$ cat config.mk
export PLATFORM = asap7
export DESIGN_NAME = card_shoe
export DESIGN_NICKNAME = d
export VERILOG_FILES = /design/src/rtl/card_pkg.sv /design/src/rtl/card_lfsr.sv /design/src/rtl/card_shoe.sv
export SDC_FILE = /design/constraint.sdc
export NUM_CORES = 1
export LEC_CHECK = 0
export BUFFER_PORTS_ARGS = -buffer_cell BUFx4_ASAP7_75t_R
export CELL_PAD_IN_SITES_DETAIL_PLACEMENT = 1
export CELL_PAD_IN_SITES_GLOBAL_PLACEMENT = 2
export CORE_MARGIN = 1
export CORE_UTILIZATION = 44
export CORNER = TC
export CTS_CLUSTER_SIZE = 14
export DETAILED_ROUTE_END_ITERATION = 8
export GPL_ROUTABILITY_DRIVEN = 0
export PLACE_DENSITY = 0.95
export SLEW_MARGIN = 10
export SYNTH_ARGS = -nofsm -noshare
export SYNTH_HDL_FRONTEND = slang
export SYNTH_SLANG_ARGS = --single-unit
export TNS_END_PERCENT = 50
$ cat constraint.sdc
# times in ps, capacitances in fF
create_clock -name clk -period 700 [get_ports clk]
set_input_delay 140 -clock clk [delete_from_list [all_inputs] [get_ports clk]]
set_output_delay 140 -clock clk [all_outputs]
set_load 10 [all_outputs]
$ cat src/rtl/card_pkg.sv
// Shared card/rank types, shoe constants and the rank-to-blackjack-value helper.
package card_pkg;

  typedef logic [3:0] card_t;
  typedef logic [3:0] rank_t;

  localparam int unsigned NUM_RANKS               = 13;
  localparam int unsigned CARDS_PER_RANK_PER_DECK = 4;
  localparam int unsigned FACE_VALUE              = 10;
  localparam int unsigned LFSR_W                  = 16;
  localparam logic [15:0] LFSR_TAPS               = 16'hB400;

  // Ace=1, 2..9 face value, 10/J/Q/K all count as ten.
  function automatic card_t rank_to_value(input rank_t rank);
    if (rank >= rank_t'(9)) begin
      return card_t'(FACE_VALUE);
    end
    return card_t'(rank + rank_t'(1));
  endfunction

endpackage

$ cat src/rtl/card_lfsr.sv
// Free-running Galois LFSR; a zero seed is replaced by 1 so the register never locks up.
module card_lfsr
  import card_pkg::*;
#(
  parameter int unsigned       WIDTH = 16,
  parameter logic [WIDTH-1:0]  SEED  = WIDTH'(16'hACE1),
  parameter logic [WIDTH-1:0]  TAPS  = WIDTH'(LFSR_TAPS),
  parameter int unsigned       OUT_W = 4
) (
  input  logic             clk,
  input  logic             reset,
  output logic [OUT_W-1:0] rnd
);

  localparam logic [WIDTH-1:0] SEED_NZ = (SEED == '0) ? WIDTH'(1) : SEED;

  logic [WIDTH-1:0] state_q;
  logic [WIDTH-1:0] state_nx;

  always_comb begin
    state_nx = {1'b0, state_q[WIDTH-1:1]} ^ (state_q[0] ? TAPS : '0);
  end

  always_ff @(posedge clk) begin
    if (reset) begin
      state_q <= SEED_NZ;
    end else begin
      state_q <= state_nx;
    end
  end

  assign rnd = state_q[OUT_W-1:0];

endmodule

$ cat src/rtl/card_shoe.sv
// Multi-deck shoe dealing without replacement: LFSR picks a start rank, then the
// shoe probes forward to the next rank that still holds cards.
module card_shoe
  import card_pkg::*;
#(
  parameter int unsigned NUM_DECKS    = 1,
  parameter logic [15:0] SEED         = 16'hACE1,
  parameter int unsigned RESHUFFLE_AT = 13
) (
  input  logic                                clk,
  input  logic                                reset,
  input  logic                                req_card,
  input  logic                                shuffle,
  output card_t                               dealt_card,
  output rank_t                               dealt_rank,
  output logic                                deal_valid,
  output logic                                deal_error,
  output logic                                busy,
  output logic [$clog2(52*NUM_DECKS+1)-1:0]   cards_remaining,
  output logic                                needs_shuffle
);

  localparam int unsigned TOTAL    = NUM_RANKS * CARDS_PER_RANK_PER_DECK * NUM_DECKS;
  localparam int unsigned REM_W    = $clog2(52 * NUM_DECKS + 1);
  localparam int unsigned PER_RANK = CARDS_PER_RANK_PER_DECK * NUM_DECKS;
  localparam int unsigned CNT_W    = $clog2(PER_RANK + 1);

  localparam logic [0:0] IDLE  = 1'b0;
  localparam logic [0:0] PROBE = 1'b1;

  logic [0:0]       state, state_nx;
  rank_t            probe_idx, probe_nx;
  logic [CNT_W-1:0] rank_count [NUM_RANKS];
  logic [CNT_W-1:0] count_nx   [NUM_RANKS];
  logic [REM_W-1:0] remaining_nx;
  card_t            card_nx;
  rank_t            rank_nx;
  logic             valid_nx;
  logic             error_nx;
  logic             busy_nx;
  logic [3:0]       lfsr_low;
  rank_t            idx0;

  card_lfsr #(
    .WIDTH (LFSR_W),
    .SEED  (SEED),
    .OUT_W (4)
  ) u_lfsr (
    .clk   (clk),
    .reset (reset),
    .rnd   (lfsr_low)
  );

  // Fold 13..15 back onto 0..2; the slight bias is acceptable.
  assign idx0 = (lfsr_low >= 4'(NUM_RANKS)) ? rank_t'(lfsr_low - 4'(NUM_RANKS)) : rank_t'(lfsr_low);

  always_comb begin
    state_nx     = state;
    probe_nx     = probe_idx;
    count_nx     = rank_count;
    remaining_nx = cards_remaining;
    card_nx      = dealt_card;
    rank_nx      = dealt_rank;
    valid_nx     = 1'b0;
    error_nx     = 1'b0;
    unique case (state)
      IDLE: begin
        if (shuffle) begin
          for (int unsigned r = 0; r < NUM_RANKS; r++) count_nx[r] = CNT_W'(PER_RANK);
          remaining_nx = REM_W'(TOTAL);
          card_nx      = '0;
          rank_nx      = '0;
        end else if (req_card) begin
          if (cards_remaining == '0) begin
            error_nx = 1'b1;
          end else begin
            probe_nx = idx0;
            state_nx = PROBE;
          end
        end
      end
      PROBE: begin
        if (shuffle) begin
          for (int unsigned r = 0; r < NUM_RANKS; r++) count_nx[r] = CNT_W'(PER_RANK);
          remaining_nx = REM_W'(TOTAL);
          card_nx      = '0;
          rank_nx      = '0;
          state_nx     = IDLE;
        end else if (rank_count[probe_idx] != '0) begin
          count_nx[probe_idx] = rank_count[probe_idx] - CNT_W'(1);
          remaining_nx        = cards_remaining - REM_W'(1);
          rank_nx             = probe_idx;
          card_nx             = rank_to_value(probe_idx);
          valid_nx            = 1'b1;
          state_nx            = IDLE;
        end else begin
          // Termination is guaranteed: PROBE is entered only with cards left.
          probe_nx = (probe_idx == rank_t'(NUM_RANKS - 1)) ? '0 : probe_idx + rank_t'(1);
        end
      end
      default: state_nx = IDLE;
    endcase
    busy_nx = (state_nx == PROBE);
  end

  always_ff @(posedge clk) begin
    if (reset) begin
      state           <= IDLE;
      probe_idx       <= '0;
      for (int unsigned r = 0; r < NUM_RANKS; r++) rank_count[r] <= CNT_W'(PER_RANK);
      cards_remaining <= REM_W'(TOTAL);
      dealt_card      <= '0;
      dealt_rank      <= '0;
      deal_valid      <= 1'b0;
      deal_error      <= 1'b0;
      busy            <= 1'b0;
    end else begin
      state           <= state_nx;
      probe_idx       <= probe_nx;
      rank_count      <= count_nx;
      cards_remaining <= remaining_nx;
      dealt_card      <= card_nx;
      dealt_rank      <= rank_nx;
      deal_valid      <= valid_nx;
      deal_error      <= error_nx;
      busy            <= busy_nx;
    end
  end

  assign needs_shuffle = (32'(cards_remaining) < RESHUFFLE_AT);

endmodule

Yosys cells after proc, flatten, opt, wreduce, memory -nomap -nowiden. Index checks and enable logic that the tools add are counted.

Register bits: 76. Bits of input ports: 4. Output and inout port bits: 18. Logic and storage cells: 93.

$add $sub $neg: 4. Magnitude comparators: 5. Equal/unequal tests: 8. Mux-type cells: 44. Bitwise logic cells: 4. Reduce and logical (&&, ||, !) cells: 7.

Operators with widths (number): two-way mux 39 bit (3); one-hot mux 39 bit (2 select lines) (1); two-way mux 4 bit (14); bitwise mux 39 bit (1); one-hot mux 4 bit (2 select lines) (3); two-way mux 6 bit (3); two-way mux 16 bit (1); bitwise XOR 15 x 16 -> 16 bit (1); binary-select mux 3 bit (select 4 bit) (1); demux 3 bit (select 4 bit) (1); inequality test 2 bit (second input constant) (6); one-hot mux 6 bit (2 select lines) (1); two-way mux 1 bit (11); two-way mux 3 bit (3); >= comparator 4 bit (second input constant) (2); zero test 6 bit (1); < comparator 6 x 4 -> 1 bit (second input constant) (1); subtractor 6 x 1 -> 6 bit (second input constant) (1); >= comparator 5 bit (second input constant) (1); < comparator 5 x 1 -> 1 bit (second input constant) (1); inverter 4 -> 5 bit (1); AND reduction 5 bit (1); adder 4 x 1 -> 4 bit (second input constant) (1); equality test 4 bit (second input constant) (1); other kinds (10) (11).

Depth between registers and ports, before layout. Gate-level depths: netlist (run 1).

Word-level depth: 12. Depth in mapped cells: 11. Mapped depth without buffers: 7.

Modules after synthesis. From an unflattened synthesis (run 1), not the netlist that was laid out.

Cell total of the unflattened synthesis: 463. Area, all modules: 59.282 µm².

By module, submodules not included: card_shoe (instances 1, cells each 418, area an instance 51.759 µm²); card_lfsr (instances 1, cells each 45, area an instance 7.523 µm²).

Least setup slack after synthesis (run 1). OpenSTA, ideal clock, no wires.

Kind: reg-to-reg. Start: reg probe_idx[0]. End: reg probe_idx[1]. Library setup time: 19.8 ps. Arrival: 348.2 ps. Setup slack: 332.1 ps. Stages on the path, launching flop included: 11. Buffers on the path: 3. Period minus slack after synthesis: 367.9 ps. Path through: DFFHQNx1 INVx3 BUFx3 OA211x2 OA21x2 OR4x1 OR4x1 BUFx6f BUFx12f OAI21x1 AO31x2.

Word-level cells in the longest chain between the ends: 7. Elaborated cells between the ends (all ways): 13. Those cells by class: add/sub: 1; eq/ne: 2; mux: 7; bitwise: 1; reduce/logical: 2.

Ends and longest elaborated chain: start: declaration (line card_shoe.sv:32) `rank_t probe_idx, probe_nx;`; start signal: assignment (line card_shoe.sv:119) `probe_idx <= probe_nx;`; inverter 4 -> 5 bit (not written as such) (line card_shoe.sv:89) `end else if (rank_count[probe_idx] != '0) begin`; binary-select mux 3 bit (select 4 bit) (line card_shoe.sv:89); two-way mux 3 bit (not written as such) (2 in a row) (line card_shoe.sv:89); nonzero test 3 bit (line card_shoe.sv:89); inequality test 2 bit (no line); AND reduction 5 bit (no line).

Parallel ways exist; a longest one is shown, timed or not. The select of a mux whose other input is x is not followed. A chain may end at the register's enable or synchronous reset.

Final worst setup path (run 1).
Start: reg probe_idx[1]. End: reg rank_count[38] (netlist name).

Word-level cells in the longest chain between the ends: 9. Elaborated cells between the ends (all ways): 17. Those cells by class: add/sub: 1; order compare: 2; eq/ne: 1; mux: 9; bitwise: 1; reduce/logical: 3.

Ends and longest elaborated chain: inverter 4 -> 5 bit (not written as such) (*) (line card_shoe.sv:89, card_shoe.sv:90); binary-select mux 3 bit (select 4 bit) (tied with other cells) (line card_shoe.sv:89, card_shoe.sv:90); two-way mux 3 bit (not written as such) or logical AND 1 bit (tied branches) (line card_shoe.sv:89, card_shoe.sv:90); two-way mux 3 bit, on equally long branches (line card_shoe.sv:89, card_shoe.sv:90); subtractor 3 x 1 -> 3 bit or demux 3 bit (select 4 bit) (tied branches) (line card_shoe.sv:90) `count_nx[probe_idx] = rank_count[probe_idx] - CNT_W'(1);`; bitwise mux 39 bit (line card_shoe.sv:90); two-way mux 39 bit (line card_shoe.sv:89); two-way mux 39 bit (line card_shoe.sv:83) `if (shuffle) begin`; one-hot mux 39 bit (2 select lines) (line card_shoe.sv:66) `unique case (state)`; end signal: assignment (line card_shoe.sv:120) `rank_count <= count_nx;`; end: declaration (line card_shoe.sv:33) `logic [CNT_W-1:0] rank_count [NUM_RANKS];`.

Mark *: on every way between the ends. The rest lies on a longest branch, timed or not. The select of a mux whose other input is x is not followed.

==> results of run 1 <==
-- cell families after synthesis --
| logic type | after synthesis | share of synthesized area, % |
|---|---|---|
| and+or+nand+nor | 150 | 23.82 |
| AOI/OAI and AO/OA | 127 | 26.95 |
| xor gates and xnor gates | 5 | 1.356 |
| buffers and inverters | 100 | 10.40 |
| DFF | 76 | 37.48 |
-- power by group through the flow --
stage	registers [mW]	clock network [mW]	logic (mW)
after floorplan	0.138	0	0.0391
after global placement	0.140	0	0.0380
after detailed placement	0.140	0	0.0384
after CTS	0.135	0.111	0.0386
after global routing	0.135	0.115	0.0402
final	0.135	0.110	0.0388
-- state kept, by name (all words and copies together) (netlist names) --
name             count
cards_remaining      6
deal_error           1
deal_valid           1
dealt_card           4
dealt_rank           4
probe_idx            4
rank_count          39
state                1
u_lfsr.state_q      16
-- per-stage QoR --
stage / power [mW] / cells / setup WS (ps) / util (%) / area [sq um]
6_report: 0.2840 / 549 / 168.0 / 48.26 / 63.25
5_1_grt: 0.2901 / 549 / 154.4 / 48.26 / 63.25
4_1_cts: 0.2842 / 549 / 174.1 / 48.26 / 63.25
3_5_place_dp: 0.1785 / 533 / 172.3 / 46.46 / 60.89
3_3_place_gp: 0.1779 / 533 / 183.2 / 46.46 / 60.89
2_1_floorplan: 0.1773 / 458 / 332.1 / - / 59.14
-- path summary, 6_finish.rpt --
check                                         end  slack [ps]              start
worst min register to register  u_lfsr.state_q[5]          46  u_lfsr.state_q[6]
worst min-delay path            u_lfsr.state_q[5]          46  u_lfsr.state_q[6]
worst max register to register     rank_count[38]         168       probe_idx[1]
worst max-delay path               rank_count[38]         168       probe_idx[1]
-- layout by cell type (no fill, tap or decap), types with 4 or more instances in the layout --
| cell type | netlist | final |
|---|---|---|
| AOI211x1 | 4 | 4 |
| AND4x1 | 15 | 15 |
| AND2x2 | 20 | 20 |
| OR2x2 | 4 | 4 |
| BUFx10 | 0 | 4 |
| OA21x2 | 25 | 25 |
| BUFx4 | 0 | 30 |
| INVx1 | 64 | 64 |
| AND3x1 | 20 | 20 |
| OA211x2 | 27 | 27 |
| NAND2x1 | 35 | 35 |
| OR3x1 | 20 | 20 |
| BUFx3 | 6 | 5 |
| AO221x1 | 15 | 15 |
| NAND3x1 | 5 | 5 |
| OAI21x1 | 5 | 5 |
| AO32x1 | 17 | 17 |
| XNOR2x2 | 4 | 4 |
| OAI22x1 | 8 | 8 |
| AO21x1 | 13 | 13 |
| DFFHQNx1 | 76 | 76 |
| NOR2x1 | 20 | 20 |
-- area by class of cell --
class	count	area [sq um]	share of cell area [%]
multi-input combinational	282	30.82	48.73
sequential	76	22.16	35.04
inverter	65	2.872	4.541
timing repair buffer	26	2.581	4.080
tap	84	2.449	3.873
clock buffer	16	2.362	3.734
-- layer usage --
layer  track usage [%]  share of wire (%)  wire length [um]  vias up
M5               1.929                1.4                19        0
M3               18.12                 49               653      212
M6                   0                  0                 0        0
M4               3.186                8.5               113       27
M7                   0                  0                 0        -
M1                   -                  -                 -     1620
M2               20.84                 41               537     2357
==> results.yml, run 1 <==
status:
  run_status: "complete, no violations"
yosys:
  synth.cells.most_frequent: "76 x DFFHQNx1, 64 x INVx1, 35 x NAND2x1"
  yosysTopAreaCell: "DFFHQNx1"
  synth_seq_area_share_pct: 37.48
  synth_top_area_share_pct: 37.48
  yosysMostFrequentCell: "DFFHQNx1"
  synthTopCellsByArea: "DFFHQNx1 37%, OA211x2 5.3%, NAND2x1 5.2%"
  synth_cell_types: 39
  syn_area_per_cell_sq_um: 0.1291
  ys_ff_latch: 76
  synthArstFlopShare_pct: 0
  syn_inst: 458
  synth_fp_nets: 462
  ys.flop_type: "DFFHQNx1"
  yosysWarningCount: 1
  synth_area_sq_um: 59.14
clock_network:
  post_cts_resized: 0
  clock_latency_ps: 66
  postCtsHoldBufs: 0
  cts_setup_buffers: 0
  clock_tree.root_cell: "BUFx4"
  cts.sinks: 76
  clockBufferDepth: 2
  cts_made_buffers: 9
  clk_pin_slew_ps: 25
  htree_levels: 3
  tritoncts: "done"
floorplanning:
  die_area_sq_um: 184.8
  die_x_um: 13.59
  core-area_sq_um: 131.0
  dieHeight_um: 13.59
  start_util_pct: 45.13
  std_cell_rows: 42
  pin_count: 22
power:
  p_int_mw: 0.2090
  p_sw_share_pct: 26.39
  switchingPower_mw: 0.07494
  power.share.combinational_pct: 13.7
  clkPwrFrac_pct: 38.9
  vdd_drop_max_mv: 1.266
  power.share.sequential_pct: 47.5
  leakage_nw: 57.48
  p_per_area_nw_per_um2: 4490
detailed_routing:
  vias: 4216
  first_iter_violations: 103
  antenna_left: 0
  wl_um: 1323
  drcViolationCount: 0
  wire_per_inst_um: 2.410
  viasPerCell: 7.679
  first_pass_iters: 4
timing:
  finalSetupTns_ps: 0
  slew_viol_final: 0
  tightest_slew_ps: 251.6
  post-route-min-period_ps: 532.0
  hold_violations: 0
  fmax_ghz: 1.880
  whs_ps: 45.72
  maxSlewHeadroom_pct: 21.37
  finalCritPeriodShare_pct: 76.00
  rsz0062_at_grt: "no"
  setup_viol: 0
  finClkSkew_ps: 4.488
hold_path:
  holdCritPathClass: "register to register"
  holdPathStages: 1
worst_setup_path:
  crit_type: "register to register"
  crit_top_cell: "AO221x1"
  start_kind: "register"
  cp.depth: 8
  slowest_delay_ps: 119
  cp_slowest_cell: "OR4x1"
  worstRegToRegCells: 8
  required_ps: 753
  cp-end-kind: "register"
  path_cells: "BUFx3 -> AND2x4 -> AND3x1 -> AO221x1 -> OR3x1 -> OR4x1 -> NAND3x1 -> AO221x1"
  cp_num_buf_inv: 1
  timing.critical_path.fanout_max: 34
  cp.arrival_ps: 585
  crit_family: "simple AND/OR/NAND/NOR gates"
global_route:
  grt_pass1_wl_um: 2063
  grt_usage_pct: 9.067
  grt_max_degree: 35
  overflow: 0
  grt_pass1_vias: 4005
layout:
  drive_above_1_share_pct: 28.82
  area_growth_pct: 6.953
  fin_nets: 464
  fillers: 856
  diodes: 0
job:
  max_cap_viol_count: 0
place:
  hpwl_um: 898.5
  numPortBuffers: 21
No activity file was read; power rests on OpenSTA's default activity.
==> inputs of run 2 (changes only) <==
Settings changed: CORE_UTILIZATION 44 to 41, PLACE_DENSITY 0.95 to 0.92.
Clock period 700 ps to 560 ps, I/O delays scaled along.
==> results.yml, run 2 (synthesis gave the netlist of run 1 again) <==
layout:
  final_common_cell: "DFFHQNx1"
  multi_input_area_sq_um: 30.82
  diodes: 0
  drive_above_1_share_pct: 29.72
  regArea_sq_um: 22.16
  largest_register_ffs: 39
  fin_nets: 470
  final_cell_mix: "76 x DFFHQNx1, 64 x INVx1, 35 x NAND2x1"
  largest_register: "rank_count"
  largestRegisters: "rank_count: 39 flops, u_lfsr.state_q: 16 flops, cards_remaining: 6 flops"
  area_growth_pct: 7.619
  fillers: 901
place:
  numPortBuffers: 21
  dp_slack_ps: 109.8
  hpwl_um: 954.8
timing:
  setup_viol: 0
  finalSetupTns_ps: 0
  tightest_slew_ps: 130.2
  rsz0062_at_grt: "no"
  finalCritPeriodShare_pct: 81.75
  slew_viol_final: 0
  post-route-min-period_ps: 457.8
  maxSlewHeadroom_pct: 59.31
  fmax_ghz: 2.184
  finClkSkew_ps: 5.034
  hold_violations: 0
  setup_ws_ps: 102.2
floorplanning:
  start_util_pct: 41.71
  core-area_sq_um: 141.8
  pin_count: 22
  dieHeight_um: 14.01
  die_area_sq_um: 196.3
  die_x_um: 14.01
  std_cell_rows: 44
worst_setup_path:
  cp-end-kind: "register"
  worstRegToRegCells: 8
  r2r_setup_slack_ps: 102
  start_kind: "register"
  timing.critical_path.fanout_max: 20
  cp.arrival_ps: 512
  required_ps: 614
  regToRegStartpoint: "probe_idx[1]"
  crit_type: "register to register"
  regToRegEndpoint: "rank_count[14]"
clock_network:
  cts_setup_buffers: 0
  clk_pin_slew_ps: 28
  clock_latency_ps: 67
  clock_tree.root_cell: "BUFx4"
  cts.sinks: 76
  post_cts_resized: 0
  tritoncts: "done"
  cts_made_buffers: 9
  clockBufferDepth: 2
  htree_levels: 3
  postCtsHoldBufs: 0
status:
  run_status: "complete, no violations"
hold_path:
  hold_path_end: "u_lfsr.state_q[7]"
  holdCritPathClass: "register to register"
  min_from: "u_lfsr.state_q[8]"
  holdPathStages: 1
detailed_routing:
  wl_um: 1391
  wire_per_inst_um: 2.488
  wl_m2_um: 559
  wl_m4_um: 107
  wl_m3_um: 687
  first_iter_violations: 126
  antenna_left: 0
  vias: 4315
  viasPerCell: 7.719
  first_pass_iters: 4
  drcViolationCount: 0
  routed.top_layer: "M5"
job:
  max_cap_viol_count: 0
global_route:
  overflow: 0
  grt_max_degree: 28
  grt_pass1_vias: 4114
  grt_usage_pct: 8.877
  grt_pass1_wl_um: 2161
power:
  p_per_area_nw_per_um2: 5192
  vdd_drop_max_mv: 1.274
  leakage_nw: 57.87
## run 2: cell count changes in the layout (fill, tap and decap cells not counted), sizes merged
cell | before | now
INV | 65 | 70
CKINVDC | 0 | 1
## run 2: worst max-delay path, cell delays in order (launching register included)
cell and delay (ps):
DFFHQNx1 109, BUFx6f 47, NAND2x1 11, OA211x2 39, OAI21x1 13, AND4x1 61, AND4x2 82, OA31x2 47
AO221x1 27
## run 2: routing by layer
metal	vias up	GRT usage, %
M3	240	18.09
M1	1632	-
M4	33	2.114
M7	-	0
M6	0	0
M2	2410	19.82
M5	0	3.014
## run 2: final cells by class
class,count,area share (%)
tap,88,4.032
clock buffer,10,1.764
timing repair buffer,32,5.063
multi-input combinational,282,48.43
sequential,76,34.82
inverter,65,4.513
clock inverter,6,1.375
## run 2: per-stage QoR
stage          hold slack [ps]  std cells  utilization (%)  instance area (sq um)  power [mW]
6_report                 44.02        559            44.89                  63.64      0.3304
5_1_grt                  45.35        559            44.89                  63.64      0.3389
4_1_cts                  44.49        559            44.89                  63.64      0.3311
3_5_place_dp             45.01        543            43.48                  61.64      0.2258
3_3_place_gp             44.31        543            43.48                  61.64      0.2254
2_1_floorplan            43.81        458                -                  59.14      0.2216
## run 2: report_power, final
part	total (mW)	internal [mW]	switching, mW	leakage, nW
combinational	0.0517	0.0180	0.0338	39.0
clock	0.111	0.0438	0.0671	2.24
sequential	0.168	0.164	0.00417	16.7
total	0.330	0.225	0.105	57.9
## run 2: worst max path at each step
| stage | startpoint | to | slack [ps] | cells after the start |
|---|---|---|---|---|
| global route | probe_idx[1] | rank_count[14] | 95 | 8 |
| CTS | probe_idx[1] | rank_count[14] | 110 | 8 |
| detailed placement | probe_idx[1] | rank_count[14] | 110 | 8 |
| floorplan | probe_idx[0] | probe_idx[1] | 192 | 10 |
| finish | probe_idx[1] | rank_count[14] | 102 | 8 |
| global placement | probe_idx[1] | rank_count[14] | 117 | 8 |
==> inputs of run 3 (changes only) <==
Settings changed: ABC_AREA from default to 1, CORE_UTILIZATION 41 to 37, PLACE_DENSITY 0.92 to 0.89.
Clock period 560 ps to 395 ps, I/O delays scaled along.
==> results.yml, run 3 <==
layout:
  largest_register: "rank_count"
  final_cell_mix: "76 x DFFHQNx1, 72 x INVx1, 69 x NAND2x1, 69 x NOR2x1, 56 x AOI21x1"
  drive_above_1_share_pct: 18.31
  fillers: 1081
  area_growth_pct: 9.546
  final_common_cell: "DFFHQNx1"
  diodes: 0
  finalInstanceArea_sq_um: 72.78
  largestRegisters: "rank_count: 39 flops, u_lfsr.state_q: 16 flops, cards_remaining: 6 flops"
  largest_register_ffs: 39
  fin_nets: 556
yosys:
  yosysMostFrequentCell: "NAND2x1"
  yosysTopAreaCell: "DFFHQNx1"
  synthArstFlopShare_pct: 0
  yosysWarningCount: 1
  syn_inst: 536
  synth_top_area_share_pct: 33.36
  synth.cells.most_frequent: "81 x NAND2x1, 76 x DFFHQNx1, 72 x INVx1"
  ys_ff_latch: 76
  synthTopCellsByArea: "DFFHQNx1 33%, NAND2x1 11%, AOI21x1 9.8%"
  synth_fp_nets: 540
  synth_seq_area_share_pct: 33.36
  synth_area_sq_um: 66.44
  ys.flop_type: "DFFHQNx1"
  synth_cell_types: 30
  syn_area_per_cell_sq_um: 0.1240
global_route:
  grt_usage_pct: 6.799
  grt_max_degree: 54
  grt_pass1_wl_um: 2076
  overflow: 0
  grt_pass1_vias: 4275
power:
  p_per_area_nw_per_um2: 7012
  power.share.sequential_pct: 48.1
  leakage_nw: 61.01
  power.share.combinational_pct: 22.6
  vdd_drop_max_mv: 2.274
  p_int_mw: 0.3263
  p_sw_share_pct: 36.05
  clkPwrFrac_pct: 29.2
  switchingPower_mw: 0.1840
floorplanning:
  std_cell_rows: 49
  die_area_sq_um: 237.2
  die_x_um: 15.40
  core-area_sq_um: 176.5
  pin_count: 22
  start_util_pct: 37.65
  dieHeight_um: 15.40
job:
  max_cap_viol_count: 0
hold_path:
  holdCritPathClass: "input port to register"
  holdPathStages: 2
  min_from: "req_card"
  hold_path_end: "deal_error"
clock_network:
  clock_tree.root_cell: "BUFx4"
  clockBufferDepth: 2
  clock_latency_ps: 67
  cts.sinks: 76
  clk_pin_slew_ps: 27
  cts_setup_buffers: 0
  htree_levels: 3
  cts_made_buffers: 9
  tritoncts: "done"
worst_setup_path:
  worstRegToRegCells: 12
  cp.arrival_ps: 448
  start_kind: "register"
  cp_slowest_cell: "DFFHQNx1"
  crit_family: "simple AND/OR/NAND/NOR gates"
  cp_num_buf_inv: 2
  timing.critical_path.fanout_max: 22
  regToRegEndpoint: "rank_count[26]"
  path_cells: "BUFx10 -> NOR2x1 -> OAI21x1 -> AOI21x1 -> NOR2x1 -> NAND2x2 -> NOR3x2 -> AOI21x1 -> BUFx12 -> NAND2x2 -> AOI21x1 -> NAND2x1"
  regToRegStartpoint: "probe_idx[0]"
  r2r_setup_slack_ps: -0.2
  crit_type: "register to register"
  cp-end-kind: "register"
  crit_top_cell: "AOI21x1"
  cp-startpoint: "probe_idx[0]"
  slowest_delay_ps: 73
  required_ps: 448
detailed_routing:
  wl_um: 1288
  first_pass_iters: 3
  vias: 4230
  wire_per_inst_um: 1.966
  first_iter_violations: 57
  drcViolationCount: 0
  antenna_left: 0
  viasPerCell: 6.458
place:
  dp_slack_ps: 7.204
  numPortBuffers: 21
  dpl_cell_area_sq_um: 69.98
  hpwl_um: 910.9
timing:
  finalCritPeriodShare_pct: 100.0
  setup_ws_ps: -0.1600
  hold_violations: 0
  maxSlewHeadroom_pct: 57.15
  tightest_slew_ps: 137.1
  post-route-min-period_ps: 395.2
  finClkSkew_ps: 5.161
  fmax_ghz: 2.531
  setup_viol: 1
  slew_viol_final: 0
status:
  failed_checks: "negative setup slack"
  run_status: "finished, violations left"
run 3: kinds of logic (layout without fill, tap and decap cells):
family / Yosys count / count (layout) / synth area share, %
compound gates: 126 / 126 / 21.48
xor+xnor: 4 / 4 / 0.9655
buf+inv: 107 / 128 / 9.699
flops: 76 / 76 / 33.36
simple gates: 223 / 223 / 34.50
run 3: worst reg2reg max path: stages, from the launching register on:
cell and delay [ps]:
DFFHQNx1 73, BUFx10 41, NOR2x1 31, OAI21x1 19
AOI21x1 18, NOR2x1 22, NAND2x2 19, NOR3x2 22
AOI21x1 22, BUFx12 39, NAND2x2 47, AOI21x1 15
NAND2x1 16
run 3: per-layer routing:
layer	wire length, um	vias up	track usage, %	part of all wire [%]
M7	0	-	0	0
M4	56	22	2.054	4.3
M3	673	92	14.57	52
M6	0	0	0	0
M1	-	1728	-	-
M2	537	2388	14.59	42
M5	20	0	1.576	1.6
run 3: what timing repair did:
action,CTS,global route
gates resized for setup,0,17
hold buffers,0,0
endpoints found under the setup margin,0,36
run 3: area by class of cell:
class | instances | area [sq um] | share of cell area [%]
repair buffers | 36 | 3.922 | 5.389
clock inverters | 7 | 0.9477 | 1.302
inverters | 76 | 3.441 | 4.728
flip-flops and latches | 76 | 22.16 | 30.45
clock buffers | 9 | 0.9185 | 1.262
well taps | 98 | 2.858 | 3.926
multi-input cells | 353 | 38.53 | 52.94
run 3: per-stage QoR:
| stage | std cells | total power [mW] | hold WS [ps] | setup TNS (ps) | util, % |
|---|---|---|---|---|---|
| after floorplan | 536 | 0.3553 | 45.68 | 0 | - |
| after global placement | 638 | 0.3656 | 46.48 | 0 | 39.66 |
| after detailed placement | 638 | 0.3671 | 46.47 | 0 | 39.66 |
| after CTS | 654 | 0.5099 | 32.73 | 0 | 40.72 |
| after global routing | 655 | 0.5253 | 31.08 | -109.6 | 41.25 |
| final | 655 | 0.5104 | 35.63 | -0.1600 | 41.25 |
run 3: worst max-delay path by stage:
stage / cells after the start / endpoint / slack [ps]
finish: 12 / rank_count[26] / -0.2
global route: 12 / rank_count[29] / -8
CTS: 12 / rank_count[34] / 6
detailed placement: 12 / rank_count[8] / 7
global placement: 12 / rank_count[35] / 9
floorplan: 13 / rank_count[11] / 49
run 3: power by group through the flow:
stage	combinational [mW]	clock (mW)	sequential (mW)
floorplan	0.103	0	0.252
global route	0.121	0.158	0.246
finish	0.115	0.149	0.246
CTS	0.112	0.152	0.246
global placement	0.111	0	0.255
detailed placement	0.112	0	0.255
